`config.mk`:
```
export PLATFORM = ihp-sg13g2
export DESIGN_NAME = line_fill
export DESIGN_NICKNAME = d
export VERILOG_FILES = /design/src/rtl/line_fill.sv
export SDC_FILE = /design/constraint.sdc
export NUM_CORES = 1
export LEC_CHECK = 0
export BUFFER_PORTS_ARGS = -buffer_cell sg13g2_buf_2
export CORE_ASPECT_RATIO = 0.6
export CORE_MARGIN = 20
export CORE_UTILIZATION = 45
export CTS_BUF_LIST = sg13g2_buf_2 sg13g2_buf_4 sg13g2_buf_8
export DETAILED_ROUTE_END_ITERATION = 16
export GPL_TIMING_DRIVEN = 0
export PLACE_DENSITY = 0.71
export SETUP_SLACK_MARGIN = 0.3
export SLEW_MARGIN = 10
export SYNTH_ARGS = -nofsm -noshare
export SYNTH_HDL_FRONTEND = slang
export SYNTH_SLANG_ARGS = --single-unit
export TNS_END_PERCENT = 10
```
`constraint.sdc`:
```
create_clock -name clk -period 4.5 [get_ports clk]
set_input_delay 0.675 -clock clk [delete_from_list [all_inputs] [get_ports clk]]
set_output_delay 0.675 -clock clk [all_outputs]
set_load 0.005 [all_outputs]
```
`src/rtl/line_fill.sv`:
```
// line_fill: fetches one 4-word cache line from RAM with a single read burst
// and returns it to the requester through a valid/ready response.
// Optional feature macro LINE_FILL_HIT_EN: when defined, the last good line is
// kept with a tag-valid bit, and a repeat request for it is answered without a burst.
module line_fill #(
    parameter int DWIDTH = 32,
    parameter int AWIDTH = 32,
    parameter int LWIDTH = 2
) (
    input  logic                  clk,
    input  logic                  rst,
    input  logic [AWIDTH-1:0]     req_addr,
    input  logic                  req_valid,
    output logic                  req_ready,
    input  logic                  inv,
    output logic [AWIDTH-1:0]     line_addr,
    output logic [4*DWIDTH-1:0]   line_data,
    output logic                  line_err,
    output logic                  line_valid,
    input  logic                  line_ready,
    output logic [AWIDTH-1:0]     araddr,
    output logic [LWIDTH-1:0]     arlen,
    output logic                  arvalid,
    input  logic                  arready,
    input  logic [DWIDTH-1:0]     rdata,
    input  logic                  rvalid,
    output logic                  rready,
    input  logic                  rlast
);

    typedef enum logic [1:0] {IDLE, ADDR, DATA, RESP} state_t;

    state_t                r_state;
    logic [1:0]            r_cnt;
    logic [AWIDTH-1:0]     r_araddr;
    logic [LWIDTH-1:0]     r_arlen;
    logic                  r_arvalid;
    logic                  r_rready;
    logic [AWIDTH-1:0]     r_line_addr;
    logic [4*DWIDTH-1:0]   r_line_data;
    logic                  r_line_err;
    logic                  r_line_valid;
    logic                  r_tag_vld;

    logic [AWIDTH-1:0]     w_req_line;
    logic                  w_hit;
    logic                  w_unused;

    assign w_req_line = {req_addr[AWIDTH-1:4], 4'b0000};

`ifdef LINE_FILL_HIT_EN
    // A held line answers the request unless it is being invalidated this cycle.
    assign w_hit    = r_tag_vld && !inv && (w_req_line == r_line_addr);
    assign w_unused = ^req_addr[3:0];
`else
    // Without the held-line feature every request misses and inv has no effect.
    assign w_hit    = 1'b0;
    assign w_unused = ^{req_addr[3:0], inv, r_tag_vld};
`endif

    assign req_ready  = (r_state == IDLE);
    assign araddr     = r_araddr;
    assign arlen      = r_arlen;
    assign arvalid    = r_arvalid;
    assign rready     = r_rready;
    assign line_addr  = r_line_addr;
    assign line_data  = r_line_data;
    assign line_err   = r_line_err;
    assign line_valid = r_line_valid;

    // Fill controller: request capture, address phase, beat collection, response hold.
    always_ff @(posedge clk or posedge rst) begin
        if (rst) begin
            r_state      <= IDLE;
            r_cnt        <= 2'd0;
            r_araddr     <= '0;
            r_arlen      <= '0;
            r_arvalid    <= 1'b0;
            r_rready     <= 1'b0;
            r_line_addr  <= '0;
            r_line_data  <= '0;
            r_line_err   <= 1'b0;
            r_line_valid <= 1'b0;
            r_tag_vld    <= 1'b0;
        end else begin
            case (r_state)
                IDLE: begin
                    if (req_valid) begin
                        r_line_addr <= w_req_line;
                        r_line_err  <= 1'b0;
                        if (w_hit) begin
                            r_line_valid <= 1'b1;
                            r_state      <= RESP;
                        end else begin
                            // Words are cleared up front so a short burst leaves zeros,
                            // and the held tag dies because its data is being replaced.
                            r_araddr    <= w_req_line;
                            r_arlen     <= LWIDTH'(3);
                            r_line_data <= '0;
                            r_tag_vld   <= 1'b0;
                            r_state     <= ADDR;
                        end
                    end
                end
                ADDR: begin
                    // The address register settles one cycle before arvalid rises;
                    // once raised, arvalid holds until the RAM takes it.
                    if (!r_arvalid) begin
                        r_arvalid <= 1'b1;
                    end else if (arready) begin
                        r_arvalid <= 1'b0;
                        r_rready  <= 1'b1;
                        r_cnt     <= 2'd0;
                        r_state   <= DATA;
                    end
                end
                DATA: begin
                    if (rvalid) begin
                        r_line_data[int'(r_cnt)*DWIDTH +: DWIDTH] <= rdata;
                        r_cnt <= r_cnt + 2'd1;
                        if (r_cnt == 2'd3) begin
                            // Fourth beat always completes; rlast here is not required.
                            r_rready     <= 1'b0;
                            r_line_err   <= 1'b0;
                            r_line_valid <= 1'b1;
                            r_tag_vld    <= 1'b1;
                            r_state      <= RESP;
                        end else if (rlast) begin
                            r_rready     <= 1'b0;
                            r_line_err   <= 1'b1;
                            r_line_valid <= 1'b1;
                            r_state      <= RESP;
                        end
                    end
                end
                RESP: begin
                    if (line_ready) begin
                        r_line_valid <= 1'b0;
                        r_state      <= IDLE;
                    end
                end
                default: r_state <= IDLE;
            endcase
`ifdef LINE_FILL_HIT_EN
            // Invalidate wins over a completion landing in the same cycle.
            if (inv) begin
                r_tag_vld <= 1'b0;
            end
`endif
        end
    end

endmodule

```
`ihp-sg13g2_excerpts/config.mk`:
```
# Some lines of ihp-sg13g2/config.mk
# A value set with ?= is a default, which the design's own settings replace.
export DONT_USE_CELLS += \
sg13g2_lgcp_1 \
sg13g2_sighold \
sg13g2_slgcp_1 \
sg13g2_dfrbp_2
export MIN_ROUTING_LAYER    ?= Metal2
export MAX_ROUTING_LAYER    ?= Metal5
```
`ihp-sg13g2_excerpts/tech.lef`:
```
# Some lines of ihp-sg13g2/lef/sg13g2_tech.lef
LAYER Metal2
  TYPE ROUTING ;
  DIRECTION VERTICAL ;
  PITCH 0.48 ;
  WIDTH 0.20 ;
END Metal2
LAYER Metal3
  TYPE ROUTING ;
  DIRECTION HORIZONTAL ;
  PITCH 0.42 ;
  WIDTH 0.20 ;
END Metal3
LAYER Metal4
  TYPE ROUTING ;
  DIRECTION VERTICAL ;
  PITCH 0.48 ;
  WIDTH 0.20 ;
END Metal4
LAYER Metal5
  TYPE ROUTING ;
  DIRECTION HORIZONTAL ;
  PITCH 0.42 ;
  WIDTH 0.20 ;
END Metal5
# Some lines of ihp-sg13g2/lef/sg13g2_stdcell.lef
SITE CoreSite
  CLASS CORE ;
  SIZE 0.48 BY 3.78 ;
END CoreSite
```
`ihp-sg13g2_excerpts/setRC.tcl`:
```
# Some lines of ihp-sg13g2/setRC.tcl
# kohm/um and pF/um, for estimates until the routed wires are extracted.
set_layer_rc -layer Metal2 -resistance 2.53519E-03 -capacitance 1.69121E-04
set_layer_rc -layer Metal3 -resistance 1.54329E-03 -capacitance 1.82832E-04
set_layer_rc -layer Metal4 -resistance 6.31424E-04 -capacitance 1.66454E-04
set_layer_rc -layer Metal5 -resistance 6.84051E-04 -capacitance 8.57431E-05
set_wire_rc -signal -resistance 2.07259E-03 -capacitance 1.73072E-04
set_wire_rc -clock -resistance 2.48603E-03 -capacitance 1.44812E-04
```
`ihp-sg13g2_excerpts/cells.lib`:
```
/* An excerpt, not the whole library; the values are those that the flow read. Cells: for some kinds
   of gate, the type with the most instances after synthesis. It also covers part of the worst setup
   path after synthesis. Delay tables are given for some arcs of that path, cut to the rows and
   columns near its slews and loads. Where several tables fit an arc's edges, the slowest sets its
   delay; tables that set no delay on this path are left out. Other cells, attributes and tables are
   omitted. */
/* ihp-sg13g2/lib/sg13g2_stdcell_typ_1p20V_25C.lib */
library (sg13g2_stdcell_typ_1p20V_25C) {
  delay_model : table_lookup;
  capacitive_load_unit (1,pf);
  leakage_power_unit : "1pW";
  time_unit : "1ns";
  voltage_unit : "1V";
  nom_temperature : 25;
  nom_voltage : 1.2;
  operating_conditions (sg13g2_stdcell_typ_1p20V_25C) {
    process : 1;
    temperature : 25;
    voltage : 1.2;
  }
  lu_table_template (TIMING_DELAY_7x7ds1) {
    variable_1 : input_net_transition;
    variable_2 : total_output_net_capacitance;
  }
  cell (sg13g2_buf_8) {
    area : 23.5872;
    pin (X) {
      direction : "output";
      function : "A";
      timing () {
        related_pin : "A";
        timing_sense : positive_unate;
        timing_type : combinational;
        cell_rise (TIMING_DELAY_7x7ds1) {
          index_1 ("0.174, 0.3294, 0.6408");
          index_2 ("0.001, 0.1872");
          values ( \
            "0.118276, 0.194256", \
            "0.153844, 0.234287", \
            "0.202884, 0.292883" \
          );
        }
      }
    }
    pin (A) {
      direction : "input";
      capacitance : 0.00856578;
      rise_capacitance : 0.00870885;
      fall_capacitance : 0.00842272;
    }
  }
  cell (sg13g2_dfrbpq_1) {
    area : 48.9888;
    cell_leakage_power : 510.516;
    pin (Q) {
      direction : "output";
      function : "IQ";
    }
    pin (CLK) {
      direction : "input";
      capacitance : 0.00276968;
      rise_capacitance : 0.00296935;
      fall_capacitance : 0.00253673;
    }
    pin (D) {
      direction : "input";
      capacitance : 0.00141962;
      rise_capacitance : 0.00140953;
      fall_capacitance : 0.00142972;
    }
    pin (RESET_B) {
      direction : "input";
      capacitance : 0.00508666;
      rise_capacitance : 0.00509659;
      fall_capacitance : 0.00507838;
    }
    ff (IQ,IQN) {
      clear : "RESET_B'";
      clocked_on : "CLK";
      next_state : "D";
    }
  }
  cell (sg13g2_mux2_1) {
    area : 18.144;
    cell_leakage_power : 246.339;
    pin (X) {
      direction : "output";
      function : "(!S*A0)+(S*A1)";
      timing () {
        related_pin : "S";
        timing_sense : negative_unate;
        timing_type : combinational;
        when : "(A0 * !A1)";
        cell_fall (TIMING_DELAY_7x7ds1) {
          index_1 ("0.0186, 0.0966, 0.174");
          index_2 ("0.001, 0.0234");
          values ( \
            "0.138607, 0.204684", \
            "0.171992, 0.237997", \
            "0.193266, 0.259153" \
          );
        }
      }
    }
    pin (A0) {
      direction : "input";
      capacitance : 0.00278055;
      rise_capacitance : 0.00282301;
      fall_capacitance : 0.00273808;
    }
    pin (A1) {
      direction : "input";
      capacitance : 0.00288461;
      rise_capacitance : 0.0029269;
      fall_capacitance : 0.00284232;
    }
    pin (S) {
      direction : "input";
      capacitance : 0.00505031;
      rise_capacitance : 0.00509659;
      fall_capacitance : 0.00500403;
    }
  }
  cell (sg13g2_nand3_1) {
    area : 9.072;
    pin (Y) {
      direction : "output";
      function : "!(A*B*C)";
      timing () {
        related_pin : "C";
        timing_sense : negative_unate;
        timing_type : combinational;
        cell_fall (TIMING_DELAY_7x7ds1) {
          index_1 ("0.0186, 0.0966");
          index_2 ("0.001, 0.0234, 0.039");
          values ( \
            "0.0571511, 0.192513, 0.285443", \
            "0.0828929, 0.223763, 0.317191" \
          );
        }
      }
    }
    pin (A) {
      direction : "input";
      capacitance : 0.00287977;
      rise_capacitance : 0.00291574;
      fall_capacitance : 0.0028438;
    }
    pin (B) {
      direction : "input";
      capacitance : 0.00300949;
      rise_capacitance : 0.00311491;
      fall_capacitance : 0.00290407;
    }
    pin (C) {
      direction : "input";
      capacitance : 0.00297917;
      rise_capacitance : 0.00310025;
      fall_capacitance : 0.00285809;
    }
  }
  cell (sg13g2_nor3_2) {
    area : 16.3296;
    pin (Y) {
      direction : "output";
      function : "!(A+B+C)";
      timing () {
        related_pin : "C";
        timing_sense : negative_unate;
        timing_type : combinational;
        cell_rise (TIMING_DELAY_7x7ds1) {
          index_1 ("0.0966, 0.174");
          index_2 ("0.001, 0.0468");
          values ( \
            "0.0695274, 0.282839", \
            "0.0837911, 0.313448" \
          );
        }
      }
    }
    pin (A) {
      direction : "input";
      capacitance : 0.00575969;
      rise_capacitance : 0.00569391;
      fall_capacitance : 0.00582547;
    }
    pin (B) {
      direction : "input";
      capacitance : 0.0057518;
      rise_capacitance : 0.00575015;
      fall_capacitance : 0.00575344;
    }
    pin (C) {
      direction : "input";
      capacitance : 0.00557185;
      rise_capacitance : 0.00574315;
      fall_capacitance : 0.00540054;
    }
  }
  cell (sg13g2_o21ai_1) {
    area : 9.072;
    cell_leakage_power : 126.64;
    pin (Y) {
      direction : "output";
      function : "!((A1+A2)*B1)";
    }
    pin (A1) {
      direction : "input";
      capacitance : 0.00337155;
      rise_capacitance : 0.00346418;
      fall_capacitance : 0.00327892;
    }
    pin (A2) {
      direction : "input";
      capacitance : 0.0033406;
      rise_capacitance : 0.00352754;
      fall_capacitance : 0.00315366;
    }
    pin (B1) {
      direction : "input";
      capacitance : 0.00320963;
      rise_capacitance : 0.00329962;
      fall_capacitance : 0.00311964;
    }
  }
}
```
; Word-level counts from Yosys, hierarchy flattened
; Cells that the tools add are included.
[totals]
regBits = 165
inputBits = 72
out_inout_bits = 199
[op_classes]
addsub = 2
n_eq_ne = 10
shifts = 2
mux = 33
n_reduce_logical = 11
[ops]
columns = operator, n
row1 = 128-bit 2-to-1 mux, 2
row2 = 128-bit case mux with 2 select lines, 1
row3 = 128-bit bitwise mux, 1
row4 = 32-bit by 33-bit variable shift with 128-bit output (first input constant), 1
row5 = 32-bit by 33-bit variable part select with 128-bit output, 1
row6 = 7-bit negation with 33-bit output, 1
row7 = 2-bit 2-to-1 mux, 10
row8 = 1-bit 2-to-1 mux, 14
row9 = 4-bit AND reduction, 3
row10 = 2-bit != test (second input constant), 5
row11 = 2-bit case mux with 4 select lines, 1
row12 = 2-bit == test (second input constant), 3
row13 = 1-bit case mux with 2 select lines, 3
row14 = 6-bit AND reduction, 1
row15 = 2-bit nonzero test, 3
row16 = 5-bit AND reduction, 1
row17 = 2-bit case mux with 2 select lines, 1
row18 = 3-bit != test (second input constant), 1
row19 = 3-bit AND reduction, 1
row20 = 2-bit by 1-bit adder with 2-bit output (second input constant), 1
row21 = 2-bit by 1-bit == test with 1-bit output (second input constant), 1
row22 = 2-bit zero test, 1
row23 = 2-bit AND reduction, 1

; Depth between registers and ports, before layout
[logic_depth]
ltp_word = 5
depth_mapped = 7

; Worst setup path after synthesis
; No wires, ideal clock.
[synth_timing]
kind = in2reg
from = input rvalid
to = register r_line_data[32] (netlist: line_data[32])
setup_ns = 0.122
t_arrival_ns = 1.333
setup_slack_ns = 3.045
path_stages = 4
n_path_buf = 1
path_cell_list = nand3_1 -> nor3_2 -> buf_8 -> mux2_1
[synth_via]
elab_chain_len = 2
[synth_lines]
columns = element, line
row1 = "start, declared", 26  ; input logic rvalid,
row2 = 2-bit != test (no line), -
row3 = 3-bit AND reduction (no line), -
row4 = "end signal, assigned by index", 119  ; r_line_data[int'(r_cnt)*DWIDTH +: DWIDTH] <= rdata;
row5 = "end, declared", 40  ; logic [4*DWIDTH-1:0] r_line_data;
; No other way between the ends.
; A chain may end at the register's enable or synchronous reset.

; Worst setup path in the final report
[layout_timing]
from = register r_state[0]
to = output req_ready
[layout_via]
elab_chain_len = 1
[layout_lines]
columns = element, line
row1 = "start, declared", 33  ; state_t r_state;
row2 = "start signal, assigned", 74  ; r_state <= IDLE;
row3 = "start signal, assigned", 93  ; r_state <= RESP;
row4 = "start signal, assigned", 101  ; r_state <= ADDR;
row5 = 2-bit zero test, 61  ; assign req_ready = (r_state == IDLE);
row6 = "end, declared", 14  ; output logic req_ready,
; No other way between the ends.

; Use of the excerpt's cells after synthesis
[synth_cell_usage]
columns = cell_type, n, total_area_um2
row1 = dfrbpq_1, 165, 8083.2
row2 = o21ai_1, 131, 1188.4
row3 = mux2_1, 90, 1633.0
row4 = nand3_1, 69, 626.0
row5 = buf_8, 4, 94.3
row6 = nor3_2, 1, 16.3
row7 = types not in the excerpt (23), 272, 2244.4
row8 = all cells, 732, 13885.6

; Worst setup path after synthesis, arc by arc
; No wires, ideal clock.
[synth_path_start]
kind = in2reg
port_arrival_ns = 0.6750
[synth_path_arcs]
columns = cell_type, pins, edges, input_transition_ns, fanout, output_load_pF, arc_delay_ns, out_arrival_ns
row1 = nand3_1, C -> Y, rise -> fall, 0.0000, 2, 0.0105, 0.1077, 0.7827
row2 = nor3_2, C -> Y, fall -> rise, 0.1093, 5, 0.0363, 0.2384, 1.0210
row3 = buf_8, A -> X, rise -> rise, 0.2623, 10, 0.0510, 0.1596, 1.1806
row4 = mux2_1, S -> X, rise -> fall, 0.0484, 1, 0.0014, 0.1526, 1.3332
[synth_capture]
t_arrival_ns = 1.3332
t_required_ns = 4.3781
setup_slack_ns = 3.0449

==> flow_summary_export.csv <==
group,metric,value,unit
sta,timing.fmax,0.485,GHz
sta,fin_crit_sh,45.8,%
power_and_ir_drop,p_int,4380,uW
global_route,grt_pass1_vias,7180,
worst_setup_path,worstSetupEndpoint,"req_ready",
global_route,grt_usage,10.6,%
placed_design,portBuffers,257,
worst_setup_path,critPathRequiredTime,3.83,ns
die,dieArea,47000,um2
sta,rsz0062_at_grt,"false",
run_status,outcome,"finished with violations",
power_and_ir_drop,pwr-share-clk,21.1,%
yosys,yosysWarnings,1,
cts,ctsResizeCount,0,
cts,postCtsSetupBuffers,0,
worst_setup_path,crit_start,"r_state[0]",
global_route,grt_max_degree,17,
detailed_routing,drcViolationCount,0,
worst_hold_path,hold_path_class,"reg -> reg",
cts,h-tree-depth,5,
placed_design,dp_cells,1083,
cts,cts-root-buf,"buf_8",
detailed_routing,drtIter0Drc,325,
detailed_routing,wirelength,38.5,mm
worst_setup_path,r2r-end,"line_data[79]",
global_route,antenna_found_initial,0,
detailed_routing,ant_nets,0,
die,taps,0,
worst_setup_path,r2r_start,"r_state[1]",
sta,finalSetupViolCount,0,
sta,drv_slew,0,
yosys,syn_area,13900,um2
finish,area_delta_synth_final,30.2,%
cts,cts_hold_buf,0,
sta,slew_headroom,86.0,%
power_and_ir_drop,ir_drop,4180,uV
detailed_routing,vias_per_cell,5.80,
yosys,synth_top_area_share,58.2,%
power_and_ir_drop,powerDensity,327,nW/um2
die,fp-row-count,35,
yosys,yosysTopAreaCell,"dfrbpq_1",
die,die_h,176,um
cts,clkTransAtPathRegs,0.03,ns
worst_setup_path,crit_chain,"buf_4 > buf_2 > buf_1 > buf_1 > buf_1 > nor2_1 > buf_2",
finish,utilization,60.3,%
placed_design,place.gp.congestion,0.590,
die,io_pins,271,
sta,drv_fanout,1,
worst_setup_path,critPathArrivalTime,1.39,ns
die,fp.dieW,267,um
sta,hold_violations,0,
power_and_ir_drop,p_comb_share,28.9,%
detailed_routing,drt-pass1-iter-count,4,
finish,fin_cells,1137,
power_and_ir_drop,switchingPower,1540,uW
yosys,synth.avg_cell_area,19.0,um2
yosys,ys_seq_area_share,58.2,%
worst_setup_path,crit_fanout,8,
finish,final_net_count,1206,
placed_design,dp_slack,2.48,ns
cts,clock_sinks,165,
worst_setup_path,ff2ff_setup_slack,2.76,ns
finish,drive_above_1_share,31.1,%
cts,clk_latency,0.30,ns
yosys,synth_area_leaders,"dfrbpq_1 58%, mux2_1 12%, o21ai_1 8.6%",
placed_design,dpl-instance-area,16900,um2
cts,tritoncts,"built",
global_route,overflow,0,
cts,clk_path_buf_depth,3,
detailed_routing,vias,6599,
run_status,violations,"fanout limit",
yosys,synth_cells,732,
worst_setup_path,cp-start-kind,"flop",
sta,setup_slack,2.44,ns
placed_design,dpl.hpwl,31.2,mm
worst_setup_path,crit_path_top_delay_cell,"buf_1",
power_and_ir_drop,leakagePower,0.867,uW
worst_setup_path,criticalPathCategory,"reg -> out",
global_route,grt_pass1_wl,55.9,mm
sta,period_needed,2.06,ns
worst_setup_path,crit_path_end_kind,"output port",
detailed_routing,wl_per_cell,33.9,um
die,core-area,30000,um2
worst_setup_path,reg2reg_depth,10,
worst_setup_path,crit_top_cell,"buf_1",
finish,final_cell_area,18100,um2
sta,worst_slew_pin_slew,0.352,ns
finish,diodes,0,
die,start_util,46.3,%
run,cap_violations,0,
sta,skew,0.00517,ns
yosys,synth_cell_types,29,
worst_setup_path,max_stage_delay,0.21,ns
power_and_ir_drop,seq_power_share,49.9,%
cts,cts_made_buffers,49,
sta,fin_hold_ws,0.298,ns
yosys,synth_seq_cells,165,
power_and_ir_drop,swShare,26.0,%
layout by cell type (no fill, tap or decap), drive strengths merged:
| cell | count |
|---|---|
| nand2b | 2 |
| o21ai | 131 |
| a21o | 2 |
| mux2 | 92 |
| a21oi | 71 |
| buf | 500 |
| and2 | 3 |
| nor3 | 1 |
| dfrbpq | 165 |
| nand3 | 69 |
| xnor2 | 2 |
| nand2 | 4 |
| tielo | 8 |
| nor2 | 4 |
| and3 | 1 |
| inv | 75 |
| nand4 | 2 |
| nand3b | 1 |
| a22oi | 1 |
| or2 | 1 |
| nor2b | 2 |
worst min path at each step:
stage	start	end	slack, ns	cells past startpoint
2_1_floorplan	line_valid	line_valid	0.28	2
5_1_grt	line_data[105]	line_data[105]	0.31	2
6_report	arvalid	arvalid	0.30	2
3_5_place_dp	arvalid	arvalid	0.29	2
3_3_place_gp	line_valid	line_valid	0.29	2
4_1_cts	arvalid	arvalid	0.30	2
cell usage after synthesis, drive strengths merged:
master  count
and2        3
o21ai     131
nand2       4
nand3b      1
or2         1
a22oi       1
nor2b       2
nor3        1
dfrbpq    165
tielo       1
nand3      69
nor2        4
xnor2       2
a21oi      71
nand4       2
and3        1
nand2b      2
inv        70
mux2       92
a21o        2
buf       107
power groups by stage:
stage / clock network [uW] / registers (uW) / logic (uW)
4_1_cts: 1250 / 2960 / 1730
3_5_place_dp: 0 / 2970 / 1720
2_1_floorplan: 0 / 2970 / 790
5_1_grt: 1320 / 2990 / 1880
3_3_place_gp: 0 / 2980 / 1610
6_report: 1250 / 2950 / 1710
worst max-delay path: cells and delay by family (launching register included):
| kind | cells | cell delay, ns |
|---|---|---|
| and+or+nand+nor | 1 | 0.07 |
| DFF | 1 | 0.17 |
| buffers and inverters | 6 | 0.84 |
final cells by class:
type                            count  area (um2)
Buffer                            107        1010
Clock buffer                       49        1160
Clock inverter                      5        27.2
Fill cell                        1587       11900
Inverter                           70         381
Multi-Input combinational cell    389        4400
Sequential cell                   165        8080
Tie cell                            8        58.1
Timing Repair Buffer              344        2960
sequential cells by signal, indices dropped and copies added, names as in the netlist:
name        cells
arvalid         1
line_valid      1
line_err        1
araddr         28
rready          1
arlen           1
r_cnt           2
r_state         2
line_data     128
through the flow:
step / setup TNS [ns] / total power [uW]
after global placement: -55.75 / 4590
final: 0 / 5920
after global routing: 0 / 6190
after CTS: 0 / 5940
after floorplan: 0 / 3760
after detailed placement: 0 / 4690
per-layer routing:
metal	routed length, um	global-route usage (%)	vias up
Metal1	-	-	3386
Metal2	19400	24.3	3098
Metal3	18600	18.5	110
Metal4	424	0	5
Metal5	78	0.0653	-
cell families (layout without fill, tap and decap cells):
family          Yosys count  after routing  share of synthesized area (%)
buf+inv                 177            575                           10.0
xor+xnor                  2              2                          0.209
flops                   165            165                           58.2
other cells               1              8                         0.0523
compound gates          205            205                           13.5
simple gates             90             90                           6.00
mux                      92             92                           12.0
Power figures use the tool's default switching activity.
